This design was run with a modified .lib file in place of the original IHP SG13G2 PDK's. Gate delays, capacitances and power were changed (see the excerpt below), so these are not the results of the original IHP SG13G2. The PDK's .lef, .gds and wire RC files are unchanged.

[config.mk]
export PLATFORM = ihp-sg13g2
export DESIGN_NAME = fso_payload_arbiter
export DESIGN_NICKNAME = d
export VERILOG_FILES = /design/src/rtl/fso_payload_arbiter.sv
export SDC_FILE = /design/constraint.sdc
export NUM_CORES = 1
export LEC_CHECK = 0
export BUFFER_PORTS_ARGS = -buffer_cell sg13g2_buf_2
export CAP_MARGIN = 40
export CORE_MARGIN = 18
export CORE_UTILIZATION = 41
export DETAILED_ROUTE_END_ITERATION = 10
export HOLD_SLACK_MARGIN = 0.15
export LIB_FILES = /design/modified/sg13g2_stdcell_typ_1p20V_25C.lib
export PLACE_DENSITY = 0.9
export SLEW_MARGIN = 10
export SYNTH_ARGS = -nofsm -noshare
export SYNTH_HDL_FRONTEND = slang
export SYNTH_SLANG_ARGS = --single-unit
export TNS_END_PERCENT = 100
[constraint.sdc]
create_clock -name clk -period 1.11 [get_ports clk]
set_clock_uncertainty 0.1 [all_clocks]
set_input_delay 0.111 -clock clk [delete_from_list [all_inputs] [get_ports clk]]
set_output_delay 0.111 -clock clk [all_outputs]
set_load 0.02 [all_outputs]
[src/rtl/fso_payload_arbiter.sv]
// fso_payload_arbiter: frame-granular round-robin share of the framer payload
// port between s0 (user) and s1 (mgmt). Optional fill frames: FSO_ARB_FILL_EN.
module fso_payload_arbiter #(
    parameter int              W                = 32,
    parameter int              PAYLOAD_WORDS    = 16,
    parameter int              FRAMES_PER_BLOCK = 255,
    parameter logic [W-1:0]    FILL_WORD        = 32'hA5A5_5A5A
) (
    input  logic         clk,
    input  logic         rst,
    input  logic [W-1:0] s0_data,
    input  logic         s0_valid,
    input  logic         s0_frame_rdy,
    output logic         s0_ready,
    input  logic [W-1:0] s1_data,
    input  logic         s1_valid,
    input  logic         s1_frame_rdy,
    output logic         s1_ready,
    output logic [W-1:0] m_data,
    output logic         m_valid,
    output logic         m_block_start,
    input  logic         m_ready,
    output logic [1:0]   o_grant,
    output logic [15:0]  o_frame_in_block,
    output logic [15:0]  o_fill_count
);

    localparam int WCW = (PAYLOAD_WORDS > 1) ? $clog2(PAYLOAD_WORDS) : 1;
    localparam int FCW = (FRAMES_PER_BLOCK > 1) ? $clog2(FRAMES_PER_BLOCK) : 1;
    localparam logic [WCW-1:0] WLAST = WCW'(PAYLOAD_WORDS - 1);
    localparam logic [FCW-1:0] FLAST = FCW'(FRAMES_PER_BLOCK - 1);

    typedef enum logic [1:0] {SEL, GNT0, GNT1, FILL} state_t;

    state_t         state_q, state_d;
    logic [WCW-1:0] word_cnt_q, word_cnt_d;
    logic [FCW-1:0] frame_cnt_q, frame_cnt_d;
    logic           ptr_q, ptr_d;
    logic [1:0]     grant_q, grant_d;
    logic           xfer;
`ifdef FSO_ARB_FILL_EN
    logic [15:0]    fill_cnt_q, fill_cnt_d;
`endif

    // Grant decision, owner mux and word/frame bookkeeping.
    always_comb begin
        state_d     = state_q;
        word_cnt_d  = word_cnt_q;
        frame_cnt_d = frame_cnt_q;
        ptr_d       = ptr_q;
`ifdef FSO_ARB_FILL_EN
        fill_cnt_d  = fill_cnt_q;
`endif
        m_data      = '0;
        m_valid     = 1'b0;
        s0_ready    = 1'b0;
        s1_ready    = 1'b0;
        unique case (state_q)
            SEL: begin
                if (s0_frame_rdy && s1_frame_rdy) begin
                    state_d = ptr_q ? GNT1 : GNT0;
                    ptr_d   = ~ptr_q;
                end else if (s0_frame_rdy) begin
                    state_d = GNT0;
                    ptr_d   = 1'b1;
                end else if (s1_frame_rdy) begin
                    state_d = GNT1;
                    ptr_d   = 1'b0;
                end
`ifdef FSO_ARB_FILL_EN
                else if (frame_cnt_q != '0) begin
                    state_d = FILL;
                end
`endif
            end
            GNT0: begin
                m_data   = s0_data;
                m_valid  = s0_valid;
                s0_ready = m_ready;
            end
            GNT1: begin
                m_data   = s1_data;
                m_valid  = s1_valid;
                s1_ready = m_ready;
            end
`ifdef FSO_ARB_FILL_EN
            FILL: begin
                m_data  = FILL_WORD;
                m_valid = 1'b1;
            end
`endif
            default: ;
        endcase

        xfer = m_valid & m_ready;
        if (xfer) begin
            if (word_cnt_q == WLAST) begin
                word_cnt_d  = '0;
                state_d     = SEL;
                frame_cnt_d = (frame_cnt_q == FLAST) ? '0 : frame_cnt_q + 1'b1;
`ifdef FSO_ARB_FILL_EN
                if (state_q == FILL && fill_cnt_q != 16'hFFFF) begin
                    fill_cnt_d = fill_cnt_q + 16'd1;
                end
`endif
            end else begin
                word_cnt_d = word_cnt_q + 1'b1;
            end
        end

        grant_d = {state_d == GNT1, state_d == GNT0};
    end

    // State and counter registers with synchronous reset.
    always_ff @(posedge clk) begin
        if (rst) begin
            state_q     <= SEL;
            word_cnt_q  <= '0;
            frame_cnt_q <= '0;
            ptr_q       <= 1'b0;
            grant_q     <= 2'b00;
`ifdef FSO_ARB_FILL_EN
            fill_cnt_q  <= '0;
`endif
        end else begin
            state_q     <= state_d;
            word_cnt_q  <= word_cnt_d;
            frame_cnt_q <= frame_cnt_d;
            ptr_q       <= ptr_d;
            grant_q     <= grant_d;
`ifdef FSO_ARB_FILL_EN
            fill_cnt_q  <= fill_cnt_d;
`endif
        end
    end

    assign m_block_start    = (word_cnt_q == '0) && (frame_cnt_q == '0) && m_valid;
    assign o_grant          = grant_q;
    assign o_frame_in_block = 16'(frame_cnt_q);
`ifdef FSO_ARB_FILL_EN
    assign o_fill_count     = fill_cnt_q;
`else
    assign o_fill_count     = 16'd0;
`endif

endmodule
[ihp-sg13g2_excerpts/config.mk]
# From ihp-sg13g2/config.mk (excerpt)
# A value set with ?= is a default, which the design's own settings replace.
export DONT_USE_CELLS += \
sg13g2_lgcp_1 \
sg13g2_sighold \
sg13g2_slgcp_1 \
sg13g2_dfrbp_2
export MIN_ROUTING_LAYER    ?= Metal2
export MAX_ROUTING_LAYER    ?= Metal5
[ihp-sg13g2_excerpts/tech.lef]
# From ihp-sg13g2/lef/sg13g2_tech.lef (excerpt)
LAYER Metal2
  TYPE ROUTING ;
  DIRECTION VERTICAL ;
  PITCH 0.48 ;
  WIDTH 0.20 ;
END Metal2
LAYER Metal3
  TYPE ROUTING ;
  DIRECTION HORIZONTAL ;
  PITCH 0.42 ;
  WIDTH 0.20 ;
END Metal3
LAYER Metal4
  TYPE ROUTING ;
  DIRECTION VERTICAL ;
  PITCH 0.48 ;
  WIDTH 0.20 ;
END Metal4
LAYER Metal5
  TYPE ROUTING ;
  DIRECTION HORIZONTAL ;
  PITCH 0.42 ;
  WIDTH 0.20 ;
END Metal5
# From ihp-sg13g2/lef/sg13g2_stdcell.lef (excerpt)
SITE CoreSite
  CLASS CORE ;
  SIZE 0.48 BY 3.78 ;
END CoreSite
[ihp-sg13g2_excerpts/setRC.tcl]
# From ihp-sg13g2/setRC.tcl (excerpt)
# Resistance in kohm and capacitance in pF, per um of wire. Final timing uses extracted values instead.
set_layer_rc -layer Metal2 -resistance 2.53519E-03 -capacitance 1.69121E-04
set_layer_rc -layer Metal3 -resistance 1.54329E-03 -capacitance 1.82832E-04
set_layer_rc -layer Metal4 -resistance 6.31424E-04 -capacitance 1.66454E-04
set_layer_rc -layer Metal5 -resistance 6.84051E-04 -capacitance 8.57431E-05
set_wire_rc -signal -resistance 2.07259E-03 -capacitance 1.73072E-04
set_wire_rc -clock -resistance 2.48603E-03 -capacitance 1.44812E-04
[ihp-sg13g2_excerpts/modified/cells.lib]
/* Modified .lib (not the original IHP SG13G2 values) */
/* Excerpt of the modified library that the flow read. It holds, for a selection of cell families,
   the type with the most total area after synthesis of the first run. It also covers part of the
   worst setup path after synthesis of the first run. Delay tables are given for some arcs of that
   path, cut to the rows and columns near its slews and loads. Where several tables fit an arc's
   edges, the slowest sets its delay; tables that set no delay on this path are left out. The other
   tables are samples, cut to their first index points. Everything else is left out. */
/* /design/modified/sg13g2_stdcell_typ_1p20V_25C.lib (modified) */
library (sg13g2_stdcell_typ_1p20V_25C) {
  delay_model : table_lookup;
  capacitive_load_unit (1,pf);
  leakage_power_unit : "1pW";
  time_unit : "1ns";
  voltage_unit : "1V";
  nom_voltage : 1.2;
  power_lut_template (POWER_7x7ds1) {
    variable_1 : input_transition_time;
    variable_2 : total_output_net_capacitance;
  }
  lu_table_template (TIMING_DELAY_7x7ds1) {
    variable_1 : input_net_transition;
    variable_2 : total_output_net_capacitance;
  }
  power_lut_template (passive_POWER_7x1ds1) {
    variable_1 : input_transition_time;
  }
  cell (sg13g2_a22oi_1) {
    area : 10.8486;
    cell_leakage_power : 143.031;
    pin (Y) {
      direction : "output";
      function : "!((A1*A2)+(B1*B2))";
      max_capacitance : 0.3;
      timing () {
        related_pin : "A1";
        timing_sense : negative_unate;
        timing_type : combinational;
        cell_rise (TIMING_DELAY_7x7ds1) {
          index_1 ("0.0186, 0.0966");
          index_2 ("0.001, 0.0234, 0.039");
          values ( \
            "0.0616458, 0.211527, 0.314345", \
            "0.0935119, 0.249496, 0.352739" \
          );
        }
      }
      internal_power () {
        related_pin : "B2";
        rise_power (POWER_7x7ds1) {
          index_1 ("0.0186, 0.0966");
          index_2 ("0.001, 0.0234");
          values ( \
            "0.00273246, 0.00299048", \
            "0.00245284, 0.00275172" \
          );
        }
      }
    }
    pin (A1) {
      direction : "input";
      capacitance : 0.00294843;
    }
    pin (A2) {
      direction : "input";
      capacitance : 0.00294091;
    }
    pin (B1) {
      direction : "input";
      capacitance : 0.00288598;
    }
    pin (B2) {
      direction : "input";
      capacitance : 0.00286462;
    }
  }
  cell (sg13g2_and4_1) {
    area : 14.5152;
    cell_leakage_power : 173.176;
    pin (X) {
      direction : "output";
      function : "(A*B*C*D)";
      max_capacitance : 0.3;
      timing () {
        related_pin : "A";
        timing_sense : positive_unate;
        timing_type : combinational;
        cell_rise (TIMING_DELAY_7x7ds1) {
          index_1 ("0.0186, 0.0966, 0.174");
          index_2 ("0.001, 0.0234");
          values ( \
            "0.0796481, 0.137655", \
            "0.100702, 0.159189", \
            "0.117897, 0.177026" \
          );
        }
      }
    }
    pin (A) {
      direction : "input";
      capacitance : 0.00236977;
    }
    pin (B) {
      direction : "input";
      capacitance : 0.00249579;
    }
    pin (C) {
      direction : "input";
      capacitance : 0.00249119;
    }
    pin (D) {
      direction : "input";
      capacitance : 0.00249915;
    }
  }
  cell (sg13g2_buf_1) {
    area : 7.2576;
    cell_leakage_power : 72.8092;
    pin (X) {
      direction : "output";
      function : "A";
      max_capacitance : 0.3;
      timing () {
        related_pin : "A";
        timing_sense : positive_unate;
        timing_type : combinational;
        cell_rise (TIMING_DELAY_7x7ds1) {
          index_1 ("0.0186, 0.0966");
          index_2 ("0.001, 0.0234");
          values ( \
            "0.0352876, 0.0818736", \
            "0.0589118, 0.105952" \
          );
        }
      }
      internal_power () {
        related_pin : "A";
        rise_power (POWER_7x7ds1) {
          index_1 ("0.0186, 0.0966, 0.174");
          index_2 ("0.001, 0.0234");
          values ( \
            "0.0068573, 0.0073493", \
            "0.00653166, 0.00693493", \
            "0.00657725, 0.00687308" \
          );
        }
      }
    }
    pin (A) {
      direction : "input";
      capacitance : 0.00242183;
    }
  }
  cell (sg13g2_dfrbpq_1) {
    area : 48.9888;
    cell_leakage_power : 602.409;
    pin (Q) {
      direction : "output";
      function : "IQ";
      max_capacitance : 0.3;
      timing () {
        related_pin : "CLK";
        timing_sense : non_unate;
        timing_type : rising_edge;
        cell_rise (TIMING_DELAY_7x7ds1) {
          index_1 ("0.0186, 0.0966");
          index_2 ("0.0234, 0.039, 0.0648");
          values ( \
            "0.146227, 0.174816, 0.22225", \
            "0.171403, 0.200068, 0.247266" \
          );
        }
      }
    }
    pin (CLK) {
      direction : "input";
      capacitance : 0.00307434;
      internal_power () {
        rise_power (passive_POWER_7x1ds1) {
          index_1 ("0.0186, 0.0966, 0.174");
          values ( \
            "0.0178958, 0.01727, 0.0173128" \
          );
        }
      }
    }
    pin (D) {
      direction : "input";
      capacitance : 0.00157578;
    }
    pin (RESET_B) {
      direction : "input";
      capacitance : 0.00564619;
    }
    ff (IQ,IQN) {
      clear : "RESET_B'";
      clocked_on : "CLK";
      next_state : "D";
    }
  }
  cell (sg13g2_inv_1) {
    area : 5.4432;
    cell_leakage_power : 43.4722;
    pin (Y) {
      direction : "output";
      function : "!(A)";
      max_capacitance : 0.3;
      timing () {
        related_pin : "A";
        timing_sense : negative_unate;
        timing_type : combinational;
        cell_rise (TIMING_DELAY_7x7ds1) {
          index_1 ("0.0186, 0.0966, 0.174");
          index_2 ("0.001, 0.0234");
          values ( \
            "0.0143953, 0.0594278", \
            "0.0278834, 0.0891653", \
            "0.0346215, 0.112721" \
          );
        }
      }
    }
    pin (A) {
      direction : "input";
      capacitance : 0.00301082;
    }
  }
  cell (sg13g2_mux2_1) {
    area : 18.144;
    cell_leakage_power : 231.559;
    pin (X) {
      direction : "output";
      function : "(!S*A0)+(S*A1)";
      max_capacitance : 0.3;
      timing () {
        related_pin : "S";
        timing_sense : negative_unate;
        timing_type : combinational;
        when : "(A0 * !A1)";
        cell_rise (TIMING_DELAY_7x7ds1) {
          index_1 ("0.0186, 0.0966");
          index_2 ("0.001, 0.0234, 0.039");
          values ( \
            "0.128274, 0.205132, 0.253621", \
            "0.165238, 0.242212, 0.290716" \
          );
        }
      }
    }
    pin (A0) {
      direction : "input";
      capacitance : 0.00272494;
    }
    pin (A1) {
      direction : "input";
      capacitance : 0.00282692;
    }
    pin (S) {
      direction : "input";
      capacitance : 0.0049493;
    }
  }
  cell (sg13g2_nand2_1) {
    area : 7.2576;
    cell_leakage_power : 68.2463;
    pin (Y) {
      direction : "output";
      function : "!(A*B)";
      max_capacitance : 0.3;
    }
    pin (A) {
      direction : "input";
      capacitance : 0.00320338;
    }
    pin (B) {
      direction : "input";
      capacitance : 0.00330571;
    }
  }
  cell (sg13g2_nand3_1) {
    area : 9.072;
    pin (Y) {
      direction : "output";
      function : "!(A*B*C)";
      max_capacitance : 0.3;
      timing () {
        related_pin : "C";
        timing_sense : negative_unate;
        timing_type : combinational;
        cell_fall (TIMING_DELAY_7x7ds1) {
          index_1 ("0.0186, 0.0966, 0.174");
          index_2 ("0.001, 0.0234");
          values ( \
            "0.0582941, 0.196363", \
            "0.0845508, 0.228238", \
            "0.101887, 0.255187" \
          );
        }
      }
    }
    pin (A) {
      direction : "input";
      capacitance : 0.00319654;
    }
    pin (B) {
      direction : "input";
      capacitance : 0.00334053;
    }
    pin (C) {
      direction : "input";
      capacitance : 0.00330688;
    }
  }
  cell (sg13g2_nand4_1) {
    area : 10.8864;
    pin (Y) {
      direction : "output";
      function : "!(A*B*C*D)";
      max_capacitance : 0.3;
      timing () {
        related_pin : "B";
        timing_sense : negative_unate;
        timing_type : combinational;
        cell_fall (TIMING_DELAY_7x7ds1) {
          index_1 ("0.0966, 0.174, 0.3294");
          index_2 ("0.001, 0.0234");
          values ( \
            "0.0990466, 0.28685", \
            "0.117847, 0.317827", \
            "0.145011, 0.374165" \
          );
        }
      }
    }
    pin (A) {
      direction : "input";
      capacitance : 0.00318684;
    }
    pin (B) {
      direction : "input";
      capacitance : 0.00334148;
    }
    pin (C) {
      direction : "input";
      capacitance : 0.00336227;
    }
    pin (D) {
      direction : "input";
      capacitance : 0.00332927;
    }
  }
  cell (sg13g2_nor2_1) {
    area : 7.2576;
    cell_leakage_power : 61.3634;
    pin (Y) {
      direction : "output";
      function : "!(A+B)";
      max_capacitance : 0.3;
      timing () {
        related_pin : "A";
        timing_sense : negative_unate;
        timing_type : combinational;
        cell_rise (TIMING_DELAY_7x7ds1) {
          index_1 ("0.0186, 0.0966, 0.174");
          index_2 ("0.001, 0.0234");
          values ( \
            "0.0419479, 0.172917", \
            "0.0656106, 0.20404", \
            "0.078468, 0.231196" \
          );
        }
      }
    }
    pin (A) {
      direction : "input";
      capacitance : 0.003588;
    }
    pin (B) {
      direction : "input";
      capacitance : 0.00344449;
    }
  }
  cell (sg13g2_nor2b_1) {
    area : 9.072;
    pin (Y) {
      direction : "output";
      function : "!(A+!B_N)";
      max_capacitance : 0.3;
      timing () {
        related_pin : "B_N";
        timing_sense : positive_unate;
        timing_type : combinational;
        cell_rise (TIMING_DELAY_7x7ds1) {
          index_1 ("0.0186, 0.0966");
          index_2 ("0.001, 0.0234");
          values ( \
            "0.0718906, 0.203199", \
            "0.105429, 0.236985" \
          );
        }
      }
    }
    pin (A) {
      direction : "input";
      capacitance : 0.00344971;
    }
    pin (B_N) {
      direction : "input";
      capacitance : 0.0026738;
    }
  }
  cell (sg13g2_o21ai_1) {
    area : 9.072;
    cell_leakage_power : 101.312;
    pin (Y) {
      direction : "output";
      function : "!((A1+A2)*B1)";
      max_capacitance : 0.3;
      timing () {
        related_pin : "A1";
        timing_sense : negative_unate;
        timing_type : combinational;
        cell_rise (TIMING_DELAY_7x7ds1) {
          index_1 ("0.0186, 0.0966, 0.174");
          index_2 ("0.001, 0.0234");
          values ( \
            "0.0735256, 0.24599", \
            "0.104883, 0.281635", \
            "0.125272, 0.312142" \
          );
        }
      }
    }
    pin (A1) {
      direction : "input";
      capacitance : 0.00273096;
    }
    pin (A2) {
      direction : "input";
      capacitance : 0.00270589;
    }
    pin (B1) {
      direction : "input";
      capacitance : 0.0025998;
    }
  }
  cell (sg13g2_or2_1) {
    area : 9.072;
    cell_leakage_power : 93.0649;
    pin (X) {
      direction : "output";
      function : "(A+B)";
      max_capacitance : 0.3;
      timing () {
        related_pin : "A";
        timing_sense : positive_unate;
        timing_type : combinational;
        cell_rise (TIMING_DELAY_7x7ds1) {
          index_1 ("0.0186, 0.0966");
          index_2 ("0.001, 0.0234");
          values ( \
            "0.0682037, 0.148033", \
            "0.113172, 0.193634" \
          );
        }
      }
    }
    pin (A) {
      direction : "input";
      capacitance : 0.00195031;
    }
    pin (B) {
      direction : "input";
      capacitance : 0.00181472;
    }
  }
  cell (sg13g2_tiehi) {
    area : 7.2576;
    cell_leakage_power : 59.8081;
    pin (L_HI) {
      direction : "output";
      function : "1";
    }
  }
  cell (sg13g2_xnor2_1) {
    area : 14.5152;
    cell_leakage_power : 214.244;
    pin (Y) {
      direction : "output";
      function : "!(A^B)";
      max_capacitance : 0.3;
      timing () {
        related_pin : "A";
        timing_sense : non_unate;
        timing_type : combinational;
        cell_rise (TIMING_DELAY_7x7ds1) {
          index_1 ("0.0186, 0.0966");
          index_2 ("0.001, 0.0234, 0.039");
          values ( \
            "0.0625555, 0.214377, 0.317799", \
            "0.0942285, 0.25137, 0.355211" \
          );
        }
      }
    }
    pin (A) {
      direction : "input";
      capacitance : 0.0047223;
    }
    pin (B) {
      direction : "input";
      capacitance : 0.00427418;
    }
  }
}
# results with the modified .lib
# After elaboration in Yosys (flattened, before gate mapping)
# Index checks and enable logic that the tools add are counted.
totals:
  ramBits: 0
  mem_count: 0
  register_bits: 17
  latchBits: 0
  mem_bits_ro: 0
op_classes:
  n_div: 0
  mul: 0
  mux: 16
  eq_ne: 6
  add_sub_neg: 2
  shifts: 0
  reduce_logical: 9
  n_bitwise: 2
  order_cmp: 0
op_table:
  columns: ["op", "n"]
  rows:
  - ["$pmux W32 S2", 1]
  - ["$mux W2", 7]
  - ["$add A8 B1 Y8 const B", 1]
  - ["$eq A8 B8 Y1 const B", 1]
  - ["$logic_not A8 Y1", 1]
  - ["$mux W8", 1]
  - ["$mux W1", 5]
  - ["$add A4 B1 Y4 const B", 1]
  - ["$eq A2 B1 Y1 const B", 2]
  - ["$eq A2 B2 Y1 const B", 2]
  - ["$eq A4 B4 Y1 const B", 1]
  - ["$logic_not A4 Y1", 1]
  - ["$mux W4", 1]
  - ["$reduce_and A2 Y1", 2]
  - ["$logic_and A1 B1 Y1", 3]
  - ["$reduce_bool A3 Y1", 1]
  - ["$logic_not A2 Y1", 1]
  - ["$pmux W1 S2", 1]
  - ["$and A1 B1 Y1", 1]
  - ["$not A1 Y1", 1]

# Depth between registers and ports, before layout
# Gate-level depths: netlist of the first run.
logic_depth:
  word_depth: 7
  ltp_mapped: 7
  ltp_nobuf: 5

# Worst setup path before layout of the first run
# No wires, ideal clock.
synth_timing:
  path_type: "register to register"
  startpoint: "reg frame_cnt_q[2]"
  endpoint: "reg frame_cnt_q[7]"
  arrival_time_ps: 865
  stages_incl_launch_ff: 6
  required_time_ps: 928
  setup_time_ps: 82
  setup_slack_ps: 63
  synth_period_minus_slack_ps: 1047
  cell_sequence: "dfrbpq_1 nand4_1 nor2_1 nand3_1 mux2_1 nor2b_1"
synth_between:
  elab_chain_cells: 2
  elab_cells_between_ends: 3
  classes_between: "1 x add/sub; 1 x eq/ne; 1 x mux"
synth_lines:
  columns: ["item", "line", "source"]
  rows:
  - ["start, declared", "37", "logic [FCW-1:0] frame_cnt_q, frame_cnt_d;"]
  - ["start signal, assigned", "128", "frame_cnt_q <= frame_cnt_d;"]
  - ["$add A8 B1 Y8 or $eq A8 B8 Y1 (tied branches)", "100", "frame_cnt_d = (frame_cnt_q == FLAST) ? '0 : frame_cnt_q + 1'b1;"]
  - ["$mux W8 *", "100", null]
# Mark *: on every way between the ends. The rest lies on a longest branch, timed or not.
# A chain may end at the register's enable or synchronous reset.

# Worst setup path in the final report of the first run
layout_timing:
  startpoint: "reg state_q[0]"
  endpoint: "reg frame_cnt_q[7]"
layout_between:
  elab_chain_cells: 4
  elab_cells_between_ends: 5
  classes_between: "2 x eq/ne; 1 x mux; 1 x bitwise; 1 x reduce/logical"
layout_lines:
  columns: ["item", "line", "source"]
  rows:
  - ["start, declared", "35", "state_t state_q, state_d;"]
  - ["start signal, assigned", "126", "state_q <= state_d;"]
  - ["$eq A2 B2 Y1 or $eq A2 B1 Y1 (tied branches)", "58", "unique case (state_q)"]
  - ["$pmux W1 S2 *", "58", null]
  - ["$and A1 B1 Y1 *", "95", "xfer = m_valid & m_ready;"]
  - ["$reduce_and A2 Y1 (no source line) *", null, null]
# Marks and branches as above.

# The excerpt's cells in the synthesized netlist of the first run
synth_cells_by_type:
  columns: ["cell_type", "n", "area_um2"]
  rows:
  - ["dfrbpq_1", 17, 832.8]
  - ["a22oi_1", 34, 368.9]
  - ["buf_1", 32, 232.2]
  - ["inv_1", 36, 196.0]
  - ["nor2_1", 14, 101.6]
  - ["nor2b_1", 8, 72.6]
  - ["nand2_1", 9, 65.3]
  - ["nand3_1", 7, 63.5]
  - ["o21ai_1", 6, 54.4]
  - ["and4_1", 3, 43.5]
  - ["nand4_1", 3, 32.7]
  - ["xnor2_1", 2, 29.0]
  - ["mux2_1", 1, 18.1]
  - ["or2_1", 1, 9.1]
  - ["tiehi", 1, 7.3]
  - ["types not in the excerpt (13)", 36, 424.6]
  - ["total", 210, 2551.6]

# Slew, load and delay along the worst setup path after synthesis of the first run
# No wires, ideal clock.
synth_launch:
  path_type: "register to register"
  launch_clk_at_ns: 0.0000
synth_arcs:
  columns: ["cell_type", "pins", "edges", "input_slew_ns", "fanout", "load_cap_pF", "arc_delay_ns"]
  rows:
  - ["dfrbpq_1", "CLK to Q", "rise to rise", 0.0000, 9, 0.0440, 0.1780]
  - ["nand4_1", "B to Y", "rise to fall", 0.1225, 3, 0.0104, 0.1858]
  - ["nor2_1", "A to Y", "fall to rise", 0.1640, 3, 0.0103, 0.1398]
  - ["nand3_1", "C to Y", "rise to fall", 0.1157, 1, 0.0049, 0.1143]
  - ["mux2_1", "S to X", "fall to rise", 0.0805, 1, 0.0027, 0.1635]
  - ["nor2b_1", "B_N to Y", "rise to rise", 0.0384, 1, 0.0016, 0.0837]
synth_path_end:
  arrival_time_ns: 0.8651
  required_time_ns: 0.9284
  setup_slack_ns: 0.0633

# results with the modified .lib
==> metrics.csv, run 1 <==
stage;metric;value;unit
global_routing;vias in the first global route;1701;
die;Initial Utilization;43.2;%
worst_setup_path;CP Class;reg -> reg;
place;DP HPWL;7.61;mm
drt;DR WL/cell;23.6;um
yosys;Netlist Area Pre-Place;2550;sq um
place;pre-CTS setup slack;0.0312;ns
power_and_ir_drop;Sw Pwr;0.000456;W
clock_network;worst-skew pair later-pin latency;0.13;ns
global_routing;grt ovf;0;
worst_setup_path;Critical Path RT;1.06;ns
clock_network;CTS H-tree lvls;2;
yosys;area leader, netlist;dfrbpq_1;
timing;fin. max-slew vios;0;
flow_run;max_cap viols;0;
yosys;Syn Area/Cell;12.2;sq um
timing;Fmax;0.941;GHz
global_routing;initial antenna violation count;0;
drt;Post-DRT Antenna Nets;0;
outcome;result of the run;complete, no violations;
finish;commonest non-fill, non-tap cells in the layout;buf_2 (129), inv_1 (39), a22oi_1 (34), tielo (24), buf_1 (22);
clock_network;CTS tree;done;
timing;setup ws final;0.0468;ns
power_and_ir_drop;Clock Power Share;16.1;%
global_routing;first-pass GRT wire length;12.0;mm
finish;Reg area;838;sq um
drt;Metal3 wire len;3.26;mm
yosys;ranking of synthesized cells by area;dfrbpq_1 (33%), a22oi_1 (14%), buf_1 (9.1%), inv_1 (7.7%), nor2_1 (4.0%);
drt;Vias/cell;4.89;
worst_setup_path;WP data arrival;1.01;ns
worst_hold_path;Min-Delay Path Class;reg -> reg;
power_and_ir_drop;Pwr Density;572;nW/um^2
die;Die Y;115;um
global_routing;largest net degree at the start of global routing;9;
drt;Iteration-0 DRC Markers;132;
clock_network;CTS root buf;buf_4;
finish;Multi-input gate area;1210;sq um
finish;fillers;318;
timing;Setup TNS Final;0;ns
worst_setup_path;crit path launch type;register;
power_and_ir_drop;Gate power share;23.4;%
power_and_ir_drop;peak supply drop;0.00563;V
power_and_ir_drop;leakage power;134;nW
drt;drt first pass iters;4;
die;Row Count;20;
die;Tap Count;0;
yosys;Synth Register Bits;17;
die;Ports;141;
finish;Nets;446;
drt;vias post-DR;1839;
timing;max-fanout violation count;0;
clock_network;CTS clock-pin slew for the worst setup and hold paths;0.03;ns
timing;Finish-stage setup viols;0;
worst_setup_path;nature of the critical path endpoint;register;
drt;# DRC;0;
yosys;top-area cell type share of the netlist area;32.6;%
die;Core ar.;5910;sq um
worst_setup_path;Worst Path Max Fanout;4;
global_routing;All-Layer GR Usage;8.37;%
yosys;Ys Warns;1;
yosys;sequential-to-total area share from yosys stat;32.6;%
drt;drt total wl;8.89;mm
drt;highest routed layer;Metal4;
timing;minimum clock period;1.06;ns
finish;commonest non-fill, non-tap cell in the layout;buf_2;
yosys;synthesized instance count;210;
place;GP Congestion;0.490;
finish;antenna diode count;0;
place;IO buf count;116;
clock_network;CTS max path bufs;2;
finish;P&R area growth vs syn;57.7;%
timing;final worst-path cycle share;95.8;%
timing;final hold vios;0;
die;total die area;13200;sq um
power_and_ir_drop;Net Sw Frac;19.8;%
timing;worst slew pin tran;0.172;ns
yosys;unique cell type count in the Yosys netlist;28;
power_and_ir_drop;internal power;0.00185;W
drt;Metal4 routed WL;261;um
timing;Rel. slew slack;93.2;%
finish;fraction of layout cells with a size suffix above 1;37.5;%
die;die width;115;um
drt;routed length on Metal2;5.37;mm
power_and_ir_drop;Reg power frac;60.4;%
clock_network;CTS buffer count;5;
clock_network;clk sinks;17;
==> registers in the layout (all words and copies together), names as in the netlist <==
name         cells
frame_cnt_q      8
state_q          2
ptr_q            1
o_grant          2
word_cnt_q       4
==> synthesized netlist by cell type, drive strengths merged <==
| library cell | instances |
|---|---|
| nand2b | 3 |
| nand2 | 9 |
| nor3 | 4 |
| mux2 | 1 |
| and3 | 1 |
| xor2 | 2 |
| xnor2 | 2 |
| nor2 | 14 |
| nand4 | 3 |
| buf | 36 |
| nand3b | 5 |
| inv | 36 |
| or2 | 1 |
| and4 | 3 |
| tielo | 1 |
| a21oi | 8 |
| nor2b | 8 |
| a22oi | 34 |
| nor4 | 4 |
| nand3 | 7 |
| o21ai | 6 |
| a21o | 3 |
| dfrbpq | 17 |
| tiehi | 1 |
| and2 | 1 |
==> final cells by class <==
type | instances | share of cell area, %
clock buffer | 5 | 1.80
clock inverter | 3 | 0.406
timing repair buffer | 155 | 34.7
sequential | 17 | 20.8
multi-input combinational | 119 | 30.1
inverter | 36 | 4.87
tie | 41 | 7.39
==> worst paths after layout <==
kind | start | end | slack (ns) | depth (start not counted)
setup reg to reg | state_q[0] | frame_cnt_q[7] | 0.05 | 6
hold / removal | state_q[0] | o_grant[1] | 0.17 | 2
hold reg to reg | state_q[0] | o_grant[1] | 0.17 | 2
setup / recovery | state_q[0] | frame_cnt_q[7] | 0.05 | 6
==> logic make-up (layout without fill, tap and decap cells) <==
family	after synthesis	count (layout)	synth area share, %
buffers and inverters	72	199	19.9
and+or+nand+nor	63	63	22.8
AOI/OAI and AO/OA	51	51	21.1
DFF	17	17	32.6
xor gates and xnor gates	4	4	2.28
other	2	41	0.569
muxes	1	1	0.711
==> timing repair <==
action,in CTS,in global routing
setup endpoints to repair,24,35
pin swaps,0,5
setup buffers,0,7
hold buffers,4,0
hold endpoints to repair,14,0
resized for setup,5,11
==> per-layer routing <==
metal   vias to the layer above  GRT usage, %
Metal1                      986             -
Metal2                      797          23.7
Metal3                       56          11.3
Metal4                        0             0
Metal5                        -             0
==> through the flow <==
stage	total power (W)	instances	util (%)	hold WS (ns)	area (sq um)
detailed placement	0.00190	357	63.9	0.136	3780
global placement	0.00189	357	63.9	0.129	3780
floorplan	0.00169	249	-	0.118	2840
finish	0.00230	376	68.1	0.169	4030
CTS	0.00229	369	66.7	0.194	3940
global route	0.00238	376	68.1	0.190	4030
==> worst max-delay path, stage by stage, from the launching register on <==
cell and delay [ns]:
dfrbpq_1 0.12, nand3b_1 0.15, a21oi_2 0.14, buf_2 0.08, nand3_1 0.11, mux2_1 0.18, nor2b_2 0.10
==> power by group through the flow <==
stage	Clock [W]	Sequential [W]	Combinational [W]
2_1_floorplan	0	0.00140	0.000286
3_3_place_gp	0	0.00140	0.000495
3_5_place_dp	0	0.00140	0.000503
4_1_cts	0.000379	0.00139	0.000523
5_1_grt	0.000410	0.00139	0.000580
6_report	0.000372	0.00139	0.000539
(Power assumes the default switching activity.)
==> run 2: changes to the inputs <==
==> constraint.sdc (replaced) <==
create_clock -name clk -period 1.21 [get_ports clk]
set_clock_uncertainty 0.1 [all_clocks]
set_input_delay 0.121 -clock clk [delete_from_list [all_inputs] [get_ports clk]]
set_output_delay 0.121 -clock clk [all_outputs]
set_load 0.02 [all_outputs]
# results with the modified .lib
==> run 2 against run 1 <==
Against the previous run: first-iteration DRC count is 18% lower; global-route usage is 0.11 points lower; combinational power shrank 12%.
==> metrics.csv, run 2 (same netlist as run 1, synthesis figures left out) <==
stage;metric;value;unit
worst_setup_path;Worst Path Max Fanout;8;
worst_setup_path;crit-path cells;nand3b_1 > a21oi_2 > nand3b_1 > nor2b_1 > a21o_1;
power_and_ir_drop;Gate power share;22.7;%
drt;Vias/cell;5.09;
worst_hold_path;worst hold stages;2;
drt;drt first pass iters;4;
worst_setup_path;Critical Path RT;1.16;ns
worst_setup_path;Critical-path top delay cell;nand3b_1;
drt;Metal4 routed WL;332;um
power_and_ir_drop;Sw Pwr;0.000413;W
timing;RSZ-0062 raised after global routing;false;
drt;vias post-DR;1839;
clock_network;CTS tree;done;
power_and_ir_drop;Reg power frac;61.2;%
die;Row Count;20;
finish;Nets;431;
worst_setup_path;WP data arrival;1.03;ns
timing;Rel. slew slack;92.5;%
finish;Final Util;65.4;%
timing;max-fanout violation count;0;
die;Core ar.;5910;sq um
timing;Finish-stage setup viols;0;
finish;fraction of layout cells with a size suffix above 1;34.1;%
finish;commonest non-fill, non-tap cell in the layout;buf_2;
clock_network;CTS max path bufs;2;
drt;routed length on Metal2;5.06;mm
global_routing;largest net degree at the start of global routing;9;
die;total die area;13200;sq um
timing;Fmax;0.922;GHz
die;Ports;141;
die;Initial Utilization;43.2;%
die;Tap Count;0;
finish;commonest non-fill, non-tap cells in the layout;buf_2 (116), inv_1 (39), a22oi_1 (34), tielo (24), buf_1 (21);
timing;final hold vios;0;
power_and_ir_drop;Pwr Density;540;nW/um^2
finish;Reg area;833;sq um
drt;Iteration-0 DRC Markers;108;
worst_hold_path;Min-Delay Path Class;reg -> reg;
global_routing;vias in the first global route;1701;
global_routing;first-pass GRT wire length;11.8;mm
place;IO buf count;116;
drt;Post-DRT Antenna Nets;0;
clock_network;CTS H-tree lvls;2;
clock_network;clk sinks;17;
clock_network;CTS root buf;buf_4;
timing;Setup TNS Final;0;ns
worst_setup_path;CP Class;reg -> reg;
drt;drt total wl;8.63;mm
place;placed cell area;3730;sq um
power_and_ir_drop;Clock Power Share;16.1;%
place;DP HPWL;7.44;mm
timing;final worst-path cycle share;89.7;%
finish;number of flip-flops in the largest register;8;
finish;antenna diode count;0;
worst_setup_path;most frequent CP cell;nand3b_1;
finish;P&R area growth vs syn;51.6;%
die;Die Y;115;um
finish;Multi-input gate area;1200;sq um
timing;minimum clock period;1.08;ns
outcome;result of the run;complete, no violations;
finish;biggest registers after layout;frame_cnt_q: 8 flops, word_cnt_q: 4 flops;
clock_network;CTS clock-pin slew for the worst setup and hold paths;0.03;ns
worst_setup_path;Worst path max stage delay;0.18;ns
finish;final instance area;3870;sq um
flow_run;max_cap viols;0;
finish;fillers;328;
worst_setup_path;nature of the critical path endpoint;register;
power_and_ir_drop;internal power;0.00168;W
drt;Metal3 wire len;3.23;mm
timing;fin. max-slew vios;0;
power_and_ir_drop;peak supply drop;0.00529;V
place;GP Congestion;0.490;
power_and_ir_drop;leakage power;142;nW
global_routing;grt ovf;0;
worst_setup_path;R2R cell count;5;
drt;DR WL/cell;23.9;um
worst_setup_path;crit path launch type;register;
finish;most flop-heavy register;frame_cnt_q;
global_routing;initial antenna violation count;0;
clock_network;CTS buffer count;5;
drt;# DRC;0;
clock_network;worst-skew pair later-pin latency;0.13;ns
die;die width;115;um
timing;worst slew pin tran;0.187;ns
global_routing;All-Layer GR Usage;8.26;%
power_and_ir_drop;Net Sw Frac;19.8;%
==> run 2: worst max-delay path, delay by kind of cell, from the launching register on <==
kind	cells	cell delay (ns)
simple gates	3	0.44
compound gates	2	0.32
flops	1	0.15
==> run 2: final timing paths <==
kind / from / to / slack [ns]
hold / removal: ptr_q / ptr_q / 0.15
hold reg to reg: ptr_q / ptr_q / 0.15
setup / recovery: state_q[0] / frame_cnt_q[5] / 0.13
setup reg to reg: state_q[0] / frame_cnt_q[5] / 0.13
==> run 2: repair_timing <==
action,in CTS,in global routing
hold endpoints to repair,7,0
setup buffers,0,0
hold buffers,3,0
resized for setup,0,1
endpoints found under the setup margin,0,5
==> run 2: routing by layer <==
layer	part of all wire [%]	global-route usage, %	vias up
Metal1	-	-	959
Metal2	59	23.7	820
Metal3	37	10.9	60
Metal4	3.8	0	0
Metal5	0	0	-
==> run 2: area by class of cell <==
type / count / area share [%]
Clock buffer: 5 / 1.88
Clock inverter: 3 / 0.422
Inverter: 36 / 5.06
Multi-Input combinational cell: 119 / 31.0
Sequential cell: 17 / 21.5
Tie cell: 41 / 7.69
Timing Repair Buffer: 140 / 32.4
==> run 2: per-stage QoR <==
stage	instances	hold slack [ns]	power, W	setup slack [ns]
2_1_floorplan	249	0.118	0.00155	0.163
3_3_place_gp	350	0.128	0.00173	0.177
3_5_place_dp	350	0.140	0.00174	0.131
4_1_cts	361	0.151	0.00209	0.0853
5_1_grt	361	0.171	0.00216	0.00352
6_report	361	0.152	0.00209	0.125
==> run 2: power by group through the flow <==
stage	Clock (W)	Combinational [W]	Sequential, W
4_1_cts	0.000345	0.000466	0.00128
6_report	0.000337	0.000473	0.00128
3_3_place_gp	0	0.000446	0.00129
3_5_place_dp	0	0.000456	0.00129
5_1_grt	0.000372	0.000509	0.00128
2_1_floorplan	0	0.000262	0.00129
==> run 3: changes to the inputs <==
--- a/config.mk
+++ b/config.mk
@@ -6,13 +6,15 @@
 export NUM_CORES = 1
 export LEC_CHECK = 0
 export BUFFER_PORTS_ARGS = -buffer_cell sg13g2_buf_2
-export CAP_MARGIN = 40
+export CAP_MARGIN = 15
 export CORE_MARGIN = 18
 export CORE_UTILIZATION = 41
+export CTS_CLUSTER_DIAMETER = 30
 export DETAILED_ROUTE_END_ITERATION = 10
 export HOLD_SLACK_MARGIN = 0.15
 export LIB_FILES = /design/modified/sg13g2_stdcell_typ_1p20V_25C.lib
 export PLACE_DENSITY = 0.9
+export REMOVE_ABC_BUFFERS = 1
 export SLEW_MARGIN = 10
 export SYNTH_ARGS = -nofsm -noshare
 export SYNTH_HDL_FRONTEND = slang
# results with the modified .lib
==> run 3 against run 2 <==
Against the previous run: core utilization increased by 1.4 points; via count down 1.3%; count of clock-buffer cells in the layout stayed put; highest routed layer is now Metal5; clock power about the same.
==> metrics.csv, run 3 (same netlist as run 1, synthesis figures left out) <==
stage;metric;value;unit
timing;max-fanout violation count;0;
finish;fraction of layout cells with a size suffix above 1;35.9;%
clock_network;CTS buffer count;5;
worst_setup_path;r2r setup slk;0.12;ns
worst_setup_path;crit path launch type;register;
die;total die area;13200;sq um
worst_setup_path;R2R cell count;6;
global_routing;largest net degree at the start of global routing;9;
finish;commonest non-fill, non-tap cells in the layout;buf_2 (121), inv_1 (39), a22oi_1 (34), tielo (24);
timing;final hold vios;0;
timing;minimum clock period;1.13;ns
timing;fin. max-slew vios;0;
timing;RSZ-0062 raised after global routing;false;
timing;worst slew pin tran;0.173;ns
die;Initial Utilization;43.2;%
power_and_ir_drop;leakage power;136;nW
worst_setup_path;CP Class;reg -> out;
drt;Vias/cell;4.98;
die;Die Y;115;um
clock_network;CTS max path bufs;2;
clock_network;CTS H-tree lvls;2;
global_routing;All-Layer GR Usage;8.81;%
finish;Nets;435;
place;IO buf count;116;
timing;Finish-stage setup viols;0;
clock_network;worst-skew pair later-pin latency;0.13;ns
global_routing;first-pass GRT wire length;12.6;mm
drt;DR WL/cell;24.8;um
die;Ports;141;
drt;routed length on Metal2;5.87;mm
place;pre-CTS setup slack;0.0699;ns
clock_network;CTS clock-pin slew for the worst setup and hold paths;0.03;ns
clock_network;CTS tree;done;
die;Core ar.;5910;sq um
worst_setup_path;Reg-to-Reg End;frame_cnt_q[4];
finish;most flop-heavy register;frame_cnt_q;
finish;antenna diode count;0;
drt;# DRC;0;
clock_network;clk sinks;17;
drt;vias post-DR;1816;
worst_hold_path;worst hold stages;5;
timing;final worst-path cycle share;93.6;%
power_and_ir_drop;peak supply drop;0.00332;V
finish;biggest registers after layout;frame_cnt_q: 8 flops, word_cnt_q: 4 flops;
place;placed insts;350;
drt;Metal3 wire len;2.84;mm
timing;Fmax;0.883;GHz
flow_run;max_cap viols;0;
drt;drt first pass iters;4;
timing;setup ws final;0.0769;ns
worst_setup_path;nature of the critical path endpoint;output pin;
die;Row Count;20;
worst_setup_path;r2r startpoint;state_q[0];
drt;Post-DRT Antenna Nets;0;
drt;Iteration-0 DRC Markers;122;
outcome;result of the run;complete, no violations;
worst_setup_path;Critical Path RT;0.99;ns
finish;P&R area growth vs syn;54.8;%
finish;commonest non-fill, non-tap cell in the layout;buf_2;
global_routing;grt ovf;0;
place;DP HPWL;7.83;mm
die;die width;115;um
finish;number of flip-flops in the largest register;8;
worst_setup_path;Worst Path Max Fanout;8;
place;GP Congestion;0.546;
worst_hold_path;Hold Crit Start;s1_frame_rdy;
drt;highest routed layer;Metal5;
timing;worst hold margin;0.162;ns
clock_network;CTS root buf;buf_4;
drt;Metal4 routed WL;328;um
global_routing;initial antenna violation count;0;
global_routing;vias in the first global route;1788;
finish;fin cells;365;
worst_hold_path;Min-Delay Path Class;in -> reg;
worst_hold_path;WHS Endpoint;state_q[1];
finish;Final Util;66.8;%
timing;Rel. slew slack;93.1;%
power_and_ir_drop;Tot Pwr;0.00211;W
power_and_ir_drop;Pwr Density;535;nW/um^2
drt;drt total wl;9.04;mm
die;Tap Count;0;
worst_setup_path;WP data arrival;0.91;ns
## run 3: cell count changes in the layout (fill, tap and decap cells not counted)
cell / previous run / this run
dfrbpq_2: 0 / 1
dfrbpq_1: 17 / 16
buf_2: 116 / 121
buf_1: 21 / 17
buf_8: 0 / 2
dlygate4sd3_1: 3 / 4
## run 3: layout make-up
cell class / instances / area, sq um
Tie cell: 41 / 298
Inverter: 36 / 196
Multi-Input combinational cell: 119 / 1200
Clock buffer: 5 / 72.6
Timing Repair Buffer: 144 / 1330
Clock inverter: 3 / 16.3
Fill cell: 334 / 1960
Sequential cell: 17 / 835
## run 3: repair_timing
action,in CTS,in global routing
pin swaps,0,3
gates resized for setup,1,4
hold endpoints to repair,7,1
hold buffers,3,1
setup buffers,0,3
setup endpoints to repair,1,30
## run 3: worst max path at each step
stage                     cells past startpoint       start        endpoint  slack, ns
after floorplan                               3  state_q[1]       m_data[0]      -0.12
after global placement                        5  state_q[0]  frame_cnt_q[4]       0.12
after detailed placement                      5  state_q[0]  frame_cnt_q[2]       0.07
after CTS                                     7  state_q[1]       m_data[4]       0.01
after global routing                          7  state_q[1]       m_data[4]      0.007
final                                         7  state_q[1]       m_data[4]       0.08
## run 3: power by group
part	internal (W)	switching (W)	total, W
sequential	0.00127	0.00000983	0.00128
combinational	0.000236	0.000260	0.000496
clock	0.000192	0.000147	0.000340
## run 3: stage by stage
| step | instance area [sq um] | TNS, ns |
|---|---|---|
| 3_3_place_gp | 3760 | 0 |
| 5_1_grt | 3950 | 0 |
| 4_1_cts | 3910 | 0 |
| 6_report | 3950 | 0 |
| 3_5_place_dp | 3760 | 0 |
| 2_1_floorplan | 2520 | -3.86 |
## run 3: critical path: stages, from the launching register on
cell and delay, ns:
dfrbpq_1 0.12, buf_1 0.11, nor2_2 0.16, buf_8 0.09, buf_2 0.08, a22oi_1 0.11
inv_1 0.05, buf_2 0.07
## run 3: layer usage
| layer | global-route usage (%) | vias to the layer above |
|---|---|---|
| Metal5 | 0 | - |
| Metal1 | - | 966 |
| Metal3 | 11.5 | 65 |
| Metal2 | 25.2 | 783 |
| Metal4 | 0.257 | 2 |
